[src/rtl/hb_session_ctrl.sv]
// hb_session_ctrl: FIX session heartbeat/liveness scheduler driving one generator req/ack channel
// Ports: clk, rst (async active-low); enable_i session on; heartbeat_val_i HeartBtInt in ticks (0 = off);
//   tx_msg_sent_i / rx_msg_valid_i / rx_hb_match_i traffic pulses; gen_ack_i generator accept;
//   gen_req_o / gen_type_o (00 HB, 01 TestReq, 10 Logout) / testreq_id_o generator request;
//   session_timeout_o liveness-failure pulse; state_o debug state;
//   hb_sent_cnt_o / testreq_sent_cnt_o acked-message statistics, built only with HB_STATS_EN.
module hb_session_ctrl #(
  parameter int HB_RANGE = 16,
  parameter int TICK_DIV = 1000,
  parameter int GRACE    = 2
) (
  input  logic                clk,
  input  logic                rst,
  input  logic                enable_i,
  input  logic [HB_RANGE-1:0] heartbeat_val_i,
  input  logic                tx_msg_sent_i,
  input  logic                rx_msg_valid_i,
  input  logic                rx_hb_match_i,
  input  logic                gen_ack_i,
  output logic                gen_req_o,
  output logic [1:0]          gen_type_o,
  output logic [7:0]          testreq_id_o,
  output logic                session_timeout_o,
  output logic [2:0]          state_o,
  output logic [15:0]         hb_sent_cnt_o,
  output logic [15:0]         testreq_sent_cnt_o
);
  localparam logic [2:0] S_IDLE = 3'd0, S_ACTIVE = 3'd1, S_WAIT = 3'd2, S_LOGOUT = 3'd3, S_DONE = 3'd4;
  localparam logic [1:0] T_HB = 2'b00, T_TR = 2'b01, T_LO = 2'b10;
  localparam int PW = $clog2(TICK_DIV);
  logic [2:0]          r_state, w_next;
  logic [PW-1:0]       r_presc;
  logic [HB_RANGE:0]   r_tx_idle, r_rx_idle, w_tx_thr, w_rx_thr;
  logic [1:0]          r_type;
  logic [7:0]          r_id;
  logic                r_req, r_tr_pend, r_lo_pend;
  logic                w_tick, w_hb_en, w_live, w_tx_hit, w_rx_hit, w_match, w_tr_ev, w_lo_ev;
  logic                w_ack, w_hb_want, w_tr_want, w_lo_want, w_issue;
  assign w_hb_en   = |heartbeat_val_i;
  assign w_tx_thr  = {1'b0, heartbeat_val_i};
  assign w_rx_thr  = w_tx_thr + (HB_RANGE+1)'(GRACE);
  assign w_live    = (r_state == S_ACTIVE) || (r_state == S_WAIT);
  assign w_tick    = (r_state != S_IDLE) && (r_presc == PW'(TICK_DIV-1));
  assign w_tx_hit  = w_hb_en && (r_tx_idle >= w_tx_thr);
  // an inbound message in the threshold cycle proves liveness, so it masks the hit
  assign w_rx_hit  = w_hb_en && !rx_msg_valid_i && (r_rx_idle >= w_rx_thr);
  assign w_match   = rx_msg_valid_i && rx_hb_match_i;
  assign w_tr_ev   = enable_i && (r_state == S_ACTIVE) && w_rx_hit;
  assign w_lo_ev   = enable_i && (r_state == S_WAIT) && w_rx_hit;
  assign w_ack     = r_req && gen_ack_i;
  // the heartbeat request is the tx threshold level itself; any ack clears tx_idle and so drops it
  assign w_hb_want = w_live && w_tx_hit;
  assign w_tr_want = r_tr_pend || w_tr_ev;
  assign w_lo_want = r_lo_pend || w_lo_ev;
  assign w_issue   = !r_req && (w_hb_want || w_tr_want || w_lo_want);
  assign w_next = !enable_i              ? S_IDLE :
                  (r_state == S_IDLE)    ? S_ACTIVE :
                  (r_state == S_ACTIVE)  ? (w_tr_ev ? S_WAIT : S_ACTIVE) :
                  (r_state == S_WAIT)    ? (w_match ? S_ACTIVE : w_lo_ev ? S_LOGOUT : S_WAIT) :
                  (r_state == S_LOGOUT)  ? ((w_ack && r_type == T_LO) ? S_DONE : S_LOGOUT) :
                  S_IDLE;
  always_ff @(posedge clk or negedge rst)
    if (!rst) begin
      r_state   <= S_IDLE;
      r_presc   <= '0;
      r_tx_idle <= '0;
      r_rx_idle <= '0;
      r_req     <= 1'b0;
      r_type    <= T_HB;
      r_id      <= '0;
      r_tr_pend <= 1'b0;
      r_lo_pend <= 1'b0;
    end else begin
      r_state <= w_next;
      if (!enable_i || r_state == S_IDLE) begin
        r_presc   <= '0;
        r_tx_idle <= '0;
        r_rx_idle <= '0;
        r_req     <= 1'b0;
        r_tr_pend <= 1'b0;
        r_lo_pend <= 1'b0;
      end else begin
        r_presc   <= w_tick ? '0 : r_presc + 1'b1;
        r_tx_idle <= (!w_hb_en || tx_msg_sent_i || gen_ack_i) ? '0 :
                     (w_tick && !(&r_tx_idle)) ? r_tx_idle + 1'b1 : r_tx_idle;
        r_rx_idle <= (!w_hb_en || rx_msg_valid_i || w_tr_ev) ? '0 :
                     (w_tick && !(&r_rx_idle)) ? r_rx_idle + 1'b1 : r_rx_idle;
        r_req     <= w_issue || (r_req && !gen_ack_i);
        if (w_issue) r_type <= w_lo_want ? T_LO : w_tr_want ? T_TR : T_HB;
        // a queued Logout supersedes any TestRequest still waiting
        r_tr_pend <= w_tr_want && !w_lo_want && !w_issue;
        r_lo_pend <= w_lo_want && !w_issue;
        if (w_ack && r_type == T_TR) r_id <= r_id + 1'b1;
      end
    end
  assign gen_req_o         = r_req;
  assign gen_type_o        = r_type;
  assign testreq_id_o      = r_id;
  assign session_timeout_o = (r_state == S_DONE);
  assign state_o           = r_state;
`ifdef HB_STATS_EN
  logic [15:0] r_hb_cnt, r_tr_cnt;
  always_ff @(posedge clk or negedge rst)
    if (!rst) begin
      r_hb_cnt <= '0;
      r_tr_cnt <= '0;
    end else if (w_ack && enable_i) begin
      if (r_type == T_HB && !(&r_hb_cnt)) r_hb_cnt <= r_hb_cnt + 1'b1;
      if (r_type == T_TR && !(&r_tr_cnt)) r_tr_cnt <= r_tr_cnt + 1'b1;
    end
  assign hb_sent_cnt_o      = r_hb_cnt;
  assign testreq_sent_cnt_o = r_tr_cnt;
`else
  assign hb_sent_cnt_o      = '0;
  assign testreq_sent_cnt_o = '0;
`endif
endmodule

[config.mk]
export PLATFORM = asap7
export DESIGN_NAME = hb_session_ctrl
export DESIGN_NICKNAME = d
export VERILOG_FILES = /design/src/rtl/hb_session_ctrl.sv
export SDC_FILE = /design/constraint.sdc
export NUM_CORES = 1
export LEC_CHECK = 0
export BUFFER_PORTS_ARGS = -buffer_cell BUFx2_ASAP7_75t_R
export CORE_MARGIN = 1
export CORE_UTILIZATION = 31
export CORNER = TC
export DETAILED_ROUTE_END_ITERATION = 12
export SLEW_MARGIN = 20
export SYNTH_ARGS = -nofsm -noshare
export SYNTH_HDL_FRONTEND = slang
export SYNTH_SLANG_ARGS = --single-unit
export TNS_END_PERCENT = 100
[constraint.sdc]
# times in ps, capacitances in fF
create_clock -name clk -period 385 [get_ports clk]
set_input_delay 57.75 -clock clk [delete_from_list [all_inputs] [get_ports clk]]
set_output_delay 57.75 -clock clk [all_outputs]
set_load 0.5 [all_outputs]
### Word level (Yosys, flattened, before mapping)

Index checks and enable logic that the tools add are counted.
Widths: inputs -> output; s select.

* bits of input ports: 23
* output and inout bits: 47
* bits in registers: 60
* word-level logic and storage cells: 95

* magnitude comparators: 2
* reductions and logical operators: 49
* bitwise gates (word level): 1
* equal/unequal tests: 7
* $add $sub $neg: 5
* mux-type cells: 22

Operator list (number)
* $mux 17: 6
* $add 17x1->17 const B: 2
* $reduce_and 17->1: 2
* $logic_and 1x1->1: 20
* $mux 10: 2
* $mux 3: 6
* $add 16x2->17 const B: 1
* $ge 17x16->1: 1
* $ge 17x17->1: 1
* $reduce_or 16->1: 1
* $logic_or 1x1->1: 11
* $add 10x1->10 const B: 1
* $eq 10x10->1 const B: 1
* $logic_not 1->1: 9
* $reduce_bool 3->1: 3
* $add 8x1->8 const B: 1
* $eq 3x2->1 const B: 2
* $mux 2: 3
* $mux 1: 5
* $reduce_and 2->1: 2
* $eq 3x1->1 const B: 1
* $eq 3x3->1 const B: 1
* $logic_not 3->1: 1
* $eq 2x1->1 const B: 1
* 2 further kinds: 2

### Depth between registers and ports, before layout

* word-level depth: 11
* mapped depth: 14
* gate-level depth less buffers: 10

### Least setup slack after synthesis

OpenSTA, ideal clock, no wires.

* kind: input to register
* start point: input heartbeat_val_i[4]
* end point: register r_rx_idle[15]
* data required time: 366.1 ps
* path buffers: 3
* library setup time: 18.9 ps
* setup slack: -46.0 ps
* cell stages on the path: 13
* arrival: 412.1 ps
* path through: BUFx6f -> AND5x2 -> BUFx6f -> AND3x1 -> XNOR2x2 -> XNOR2x2 -> AOI211x1 -> OA211x2 -> OA21x2 -> AND2x4 -> NOR3x2 -> BUFx12f -> AND3x4

* cells in the longest elaborated chain, start to end: 7
* elaborated cells on any way between the ends: 12
* those cells by class: add/sub (1); order compare (1); mux (2); reduce/logical (8)

Ends and longest elaborated chain
* start, declared: RTL line 15 `input logic [HB_RANGE-1:0] heartbeat_val_i,`
* $add 16x2->17 / $reduce_or 16->1 (equally long branches): RTL line 41, 39
* $ge 17x17->1 / $logic_and 1x1->1 (equally long branches): RTL line 46 `assign w_rx_hit = w_hb_en && !rx_msg_valid_i && (r_rx_idle >= w_rx_thr);`
* $logic_and 1x1->1: RTL line 46
* $logic_and 1x1->1: RTL line 48 `assign w_tr_ev = enable_i && (r_state == S_ACTIVE) && w_rx_hit;`
* $logic_or 1x1->1 *: RTL line 86 `r_rx_idle <= (!w_hb_en || rx_msg_valid_i || w_tr_ev) ? '0 :`
* $mux 17: RTL line 86
* $mux 17: RTL line 75 `if (!enable_i || r_state == S_IDLE) begin`
* end signal, assigned: RTL line 86
* end, declared: RTL line 33 `logic [HB_RANGE:0] r_tx_idle, r_rx_idle, w_tx_thr, w_rx_thr;`

Mark *: on every way between the ends. The rest lies on a longest branch, timed or not.
A chain may end at the register's enable or synchronous reset.

### Worst setup path in the final report

* start point: register r_presc[3]
* end point: register r_tx_idle[12]

* cells in the longest elaborated chain, start to end: 4

Ends and longest elaborated chain
* start, declared: RTL line 32 `logic [PW-1:0] r_presc;`
* start signal, assigned: RTL line 83 `r_presc <= w_tick ? '0 : r_presc + 1'b1;`
* $eq 10x10->1: RTL line 43 `assign w_tick = (r_state != S_IDLE) && (r_presc == PW'(TICK_DIV-1));`
* $logic_and 1x1->1: RTL line 43
* $logic_and 1x1->1: RTL line 85 `(w_tick && !(&r_tx_idle)) ? r_tx_idle + 1'b1 : r_tx_idle;`
* $reduce_bool 3->1 (no source line)
* end signal, assigned: RTL line 84 `r_tx_idle <= (!w_hb_en || tx_msg_sent_i || gen_ack_i) ? '0 :`
* end, declared: RTL line 33

Every way passes these cells.

==> impl_results.html <==
<table>
<tr><th>Metric</th><th>Value</th></tr>
<tr><th colspan="2">Die</th></tr>
<tr><td>Number of standard-cell rows in the floorplan</td><td>53</td></tr>
<tr><td>Die outline area</td><td>275 µm²</td></tr>
<tr><td>Die extent in y</td><td>16.6 µm</td></tr>
<tr><td>Starting density of the core</td><td>0.317</td></tr>
<tr><td>Die W</td><td>16.6 µm</td></tr>
<tr><td>Standard cell core area</td><td>208 µm²</td></tr>
<tr><td>Number of I/O pins</td><td>70</td></tr>
<tr><th colspan="2">Timing</th></tr>
<tr><td>Final count of pins violating max slew</td><td>0</td></tr>
<tr><td>Clock period minus final worst setup slack</td><td>395 ps</td></tr>
<tr><td>Final Hold Vio Count</td><td>0</td></tr>
<tr><td>Period utilization</td><td>1.03</td></tr>
<tr><td>Unrepaired setup endpoints after global routing</td><td>true</td></tr>
<tr><td>Skew final</td><td>3.98 ps</td></tr>
<tr><td>Measured slew at the worst slew-check pin</td><td>176 ps</td></tr>
<tr><td>Number of setup violations in the final report</td><td>4</td></tr>
<tr><td>Peak Freq</td><td>2530 MHz</td></tr>
<tr><td>Setup WS post-layout</td><td>-9.70 ps</td></tr>
<tr><td>Remaining max-slew budget at the tightest pin</td><td>0.449</td></tr>
<tr><th colspan="2">Detailed routing</th></tr>
<tr><td>Number of detailed-route iterations in the first pass</td><td>3</td></tr>
<tr><td>Count of routing violations after the opening detailed-route iteration</td><td>117</td></tr>
<tr><td>Vias per std cell</td><td>6.39</td></tr>
<tr><td>Count of nets left with antenna violations after detail routing</td><td>0</td></tr>
<tr><td># DRC</td><td>0</td></tr>
<tr><td>Routed wire length per instance</td><td>1.81 µm</td></tr>
<tr><td>Vias post-DR</td><td>5,011</td></tr>
<tr><td>Drt total wl</td><td>1420 µm</td></tr>
<tr><th colspan="2">Power</th></tr>
<tr><td>Switching Fraction</td><td>0.342</td></tr>
<tr><td>Seq pwr share</td><td>0.339</td></tr>
<tr><td>Switching power summed over all nets</td><td>105 µW</td></tr>
<tr><td>Relative contribution of the clock network to total power</td><td>0.483</td></tr>
<tr><td>Combinational Power Share</td><td>0.178</td></tr>
<tr><td>Areal power density over the cells</td><td>3700 nW/µm²</td></tr>
<tr><td>Leakage</td><td>0.0741 µW</td></tr>
<tr><td>Max IR drop VDD</td><td>1.88 mV</td></tr>
<tr><td>Internal power</td><td>202 µW</td></tr>
<tr><th colspan="2">Cells and area</th></tr>
<tr><td>Post-synthesis to final-layout area growth</td><td>26.2%</td></tr>
<tr><td>Layout filler cell count</td><td>1,047</td></tr>
<tr><td>Count of placed standard cells in the final layout, fillers left out</td><td>784</td></tr>
<tr><td>Layout Cell Area excl Fill</td><td>83.3 µm²</td></tr>
<tr><td>Diode insertion count for antenna repair</td><td>0</td></tr>
<tr><td>Layout cell share with drive strength beyond 1</td><td>0.423</td></tr>
<tr><td>Net count of the finished layout</td><td>696</td></tr>
<tr><th colspan="2">Clocking</th></tr>
<tr><td>Root buffer cell</td><td>BUFx4</td></tr>
<tr><td>TritonCTS buffer count</td><td>9</td></tr>
<tr><td>Sinks on the clock net</td><td>60</td></tr>
<tr><td>H-tree level count</td><td>3</td></tr>
<tr><td>Clock tree from TritonCTS</td><td>done</td></tr>
<tr><td>Worst-skew pair later-pin latency</td><td>63 ps</td></tr>
<tr><td>Clock-pin slew reported for the worst setup and hold paths after clock tree synthesis</td><td>22 ps</td></tr>
<tr><td>Maximum clock insertion buffer count</td><td>2</td></tr>
<tr><th colspan="2">Critical path</th></tr>
<tr><td>Required time at the endpoint of the critical path</td><td>430 ps</td></tr>
<tr><td>CP Data Arrival Time</td><td>440 ps</td></tr>
<tr><td>Highest net fanout along the worst path</td><td>4</td></tr>
<tr><td>CP peak stage delay</td><td>63 ps</td></tr>
<tr><td>Series of cell instances along the critical path</td><td>INVx1, OR4x1, OR4x1, OR3x1, OR3x1, OR3x1, OR4x1, OR2x2, NAND2x1, OA211x2</td></tr>
<tr><td>Critical path class</td><td>reg -&gt; reg</td></tr>
<tr><td>Type of element launching the critical path</td><td>flip-flop</td></tr>
<tr><td>Critical-path top delay cell</td><td>DFFASRHQNx1</td></tr>
<tr><td>Endpoint type of the worst setup path</td><td>flip-flop</td></tr>
<tr><td>Worst reg2reg path startpoint</td><td>r_presc[3]</td></tr>
<tr><td>FF-to-FF End</td><td>r_tx_idle[12]</td></tr>
<tr><td>Register-to-Register Setup Slack</td><td>-10 ps</td></tr>
<tr><td>Depth of the worst register-to-register path</td><td>10</td></tr>
<tr><th colspan="2">Global routing</th></tr>
<tr><td>Via count of the first global-routing pass</td><td>4,702</td></tr>
<tr><td>Global route total overflow</td><td>0</td></tr>
<tr><td>Largest net degree at the start of global routing</td><td>38</td></tr>
<tr><td>Global-route wire length before repair</td><td>2300 µm</td></tr>
<tr><td>Global-route total usage across every layer</td><td>0.0640</td></tr>
<tr><th colspan="2">Flow run</th></tr>
<tr><td>Number of maximum-capacitance violations</td><td>0</td></tr>
<tr><th colspan="2">Synthesis</th></tr>
<tr><td>Unique masters post-synth</td><td>46</td></tr>
<tr><td>Yosys warns</td><td>1</td></tr>
<tr><td>Synthesized instance count</td><td>478</td></tr>
<tr><td>Average instance area after synthesis</td><td>0.138 µm²</td></tr>
<tr><td>Share of the yosys chip area belonging to registers</td><td>0.345</td></tr>
<tr><td>Share of flip-flops with an asynchronous set or reset after synthesis</td><td>1.00</td></tr>
<tr><td>Mapped Area</td><td>66.0 µm²</td></tr>
<tr><td>Register bit total from synthesis</td><td>60</td></tr>
<tr><td>Predominant post-synthesis flop cell</td><td>DFFASRHQNx1</td></tr>
<tr><th colspan="2">Hold path</th></tr>
<tr><td>Hold Crit Endpoint</td><td>state_o[1]</td></tr>
<tr><td>Hold WC Path Type</td><td>in -&gt; reg</td></tr>
<tr><td>Number of cells traversed by the worst hold path</td><td>3</td></tr>
<tr><td>Startpoint of the tightest hold check path</td><td>rx_hb_match_i</td></tr>
<tr><th colspan="2">Status</th></tr>
<tr><td>Violations in the final reports</td><td>setup timing</td></tr>
<tr><td>Result of the run</td><td>complete, but fails checks</td></tr>
<tr><th colspan="2">Place</th></tr>
<tr><td>Routability cong.</td><td>0.544</td></tr>
<tr><td>Post-DP HPWL</td><td>1130 µm</td></tr>
<tr><td>Quantity of I/O buffers inserted on ports</td><td>37</td></tr>
<tr><td>Inst Count DP</td><td>758</td></tr>
<tr><td>Total placed instance area</td><td>80.4 µm²</td></tr>
</table>
metal layers:
layer	share of wire	up-vias	GRT usage	routed length, µm
M4	0.073	48	0.0203	104
M2	0.41	2806	0.151	588
M3	0.49	226	0.125	694
M5	0.023	0	0.0151	33
M1	-	1931	-	-
M6	0	0	0	0
M7	0	-	0	0
what timing repair did:
action	4_1_cts	5_1_grt
hold buffers	0	0
resized for setup	0	6
endpoints found under the setup margin	9	10
cloned	0	1
setup buffers	4	5
pin swaps	10	17
area by class of cell:
type	instances	area (µm²)	share of cell area
timing repair buffer	147	12.6	0.151
sequential	60	22.7	0.273
tap	106	3.09	0.0371
clock buffer	12	1.47	0.0177
clock inverter	4	0.365	0.00438
inverter	36	1.57	0.0189
tie	92	4.02	0.0483
multi-input combinational	327	37.4	0.449
critical path: cells and delay by family, from the launching register on:
kind | cells | cell delay, ps
flip-flops | 1 | 63
AND/OR/NAND/NOR | 8 | 270
AO/OA/AOI/OAI | 1 | 27
buffers and inverters | 1 | 16
Yosys cell counts, types with 2 or more instances:
library cell | instances | share of area
OA211x2 | 10 | 0.018
BUFx12f | 2 | 0.0080
INVx1 | 36 | 0.024
AO22x1 | 5 | 0.0099
AND5x1 | 3 | 0.0053
OAI22x1 | 4 | 0.0088
XNOR2x1 | 2 | 0.0053
OR5x1 | 6 | 0.011
NOR3x1 | 4 | 0.0097
BUFx2 | 48 | 0.053
AND2x2 | 19 | 0.025
OR2x2 | 13 | 0.017
BUFx6f | 2 | 0.0044
NAND2x1 | 20 | 0.027
OR3x1 | 29 | 0.038
AO221x1 | 3 | 0.0066
AND4x2 | 2 | 0.0035
MAJx2 | 8 | 0.016
XNOR2x2 | 24 | 0.058
NOR2x1 | 15 | 0.020
OR4x1 | 12 | 0.019
XOR2x2 | 17 | 0.041
AOI211x1 | 3 | 0.0080
AO21x1 | 20 | 0.027
DFFASRHQNx1 | 60 | 0.34
AND2x4 | 8 | 0.018
AND3x4 | 2 | 0.0062
OAI21x1 | 23 | 0.041
OA22x2 | 4 | 0.0088
AND3x1 | 36 | 0.048
OA21x2 | 10 | 0.015
AOI21x1 | 3 | 0.0053
AND4x1 | 12 | 0.019
stage by stage:
step	setup WS [ps]	util	hold slack (ps)	TNS [ps]	power [µW]
floorplan	-30.4	-	36.6	-399	146
global placement	-46.3	0.387	73.2	-943	161
detailed placement	-54.5	0.387	75.9	-1062	162
CTS	-8.09	0.397	19.0	-8.87	311
global route	-18.5	0.401	18.6	-77.7	321
finish	-9.70	0.401	21.6	-14.0	308
power by group through the flow:
stage / logic, µW / clock network [µW] / registers (µW)
after CTS: 54.1 / 152 / 104
final: 54.9 / 149 / 104
after global routing: 58.2 / 158 / 104
after detailed placement: 54.0 / 0 / 108
after global placement: 53.4 / 0 / 108
after floorplan: 38.7 / 0 / 108
registers in the layout, indices dropped and copies added, names as in the netlist:
| signal | flops |
|---|---|
| r_tx_idle | 17 |
| testreq_id_o | 8 |
| r_lo_pend | 1 |
| gen_type_o | 2 |
| gen_req_o | 1 |
| state_o | 3 |
| r_presc | 10 |
| r_rx_idle | 17 |
| r_tr_pend | 1 |
cells in the final DEF (no fill, tap or decap), types with 2 or more instances in the layout:
cell,netlist,layout
BUFx3,1,105
DFFASRHQNx1,60,60
TIEHIx1,1,60
BUFx2,48,37
INVx1,36,36
AND3x1,36,36
TIELOx1,1,32
OR3x1,29,29
XNOR2x2,24,24
OAI21x1,23,23
NAND2x1,20,20
AO21x1,20,19
AND2x2,19,18
XOR2x2,17,17
NOR2x1,15,15
OR2x2,13,13
AND4x1,12,12
OR4x1,12,12
OA21x2,10,10
OA211x2,10,10
AND2x4,8,9
BUFx4,0,9
MAJx2,8,8
OR5x1,6,6
AO22x1,5,5
BUFx6f,2,5
OAI22x1,4,4
NOR3x1,4,4
OA22x2,4,4
AND5x1,3,3
AOI21x1,3,3
AO221x1,3,3
AOI211x1,3,3
INVx4,0,3
AND4x2,2,2
XNOR2x1,2,2
AND3x4,2,2
BUFx8,0,2
cells by family after synthesis:
kind of cell,Yosys count,share of synthesized area
flip-flops,60,0.345
adder cells (fa/ha/maj),8,0.0159
XOR/XNOR,44,0.108
AO/OA/AOI/OAI,90,0.161
other,2,0.00133
buffers and inverters,89,0.0906
AND/OR/NAND/NOR,185,0.279
worst max-delay path by stage:
| stage | start | end | slack, ps |
|---|---|---|---|
| finish | r_presc[3] | r_tx_idle[12] | -10 |
| global route | r_presc[3] | r_tx_idle[12] | -19 |
| CTS | r_presc[4] | r_tx_idle[12] | -8 |
| detailed placement | heartbeat_val_i[1] | r_tr_pend | -54 |
| global placement | heartbeat_val_i[5] | r_tr_pend | -46 |
| floorplan | heartbeat_val_i[4] | r_rx_idle[15] | -30 |
Note: power is estimated with default switching activity, not from simulation.
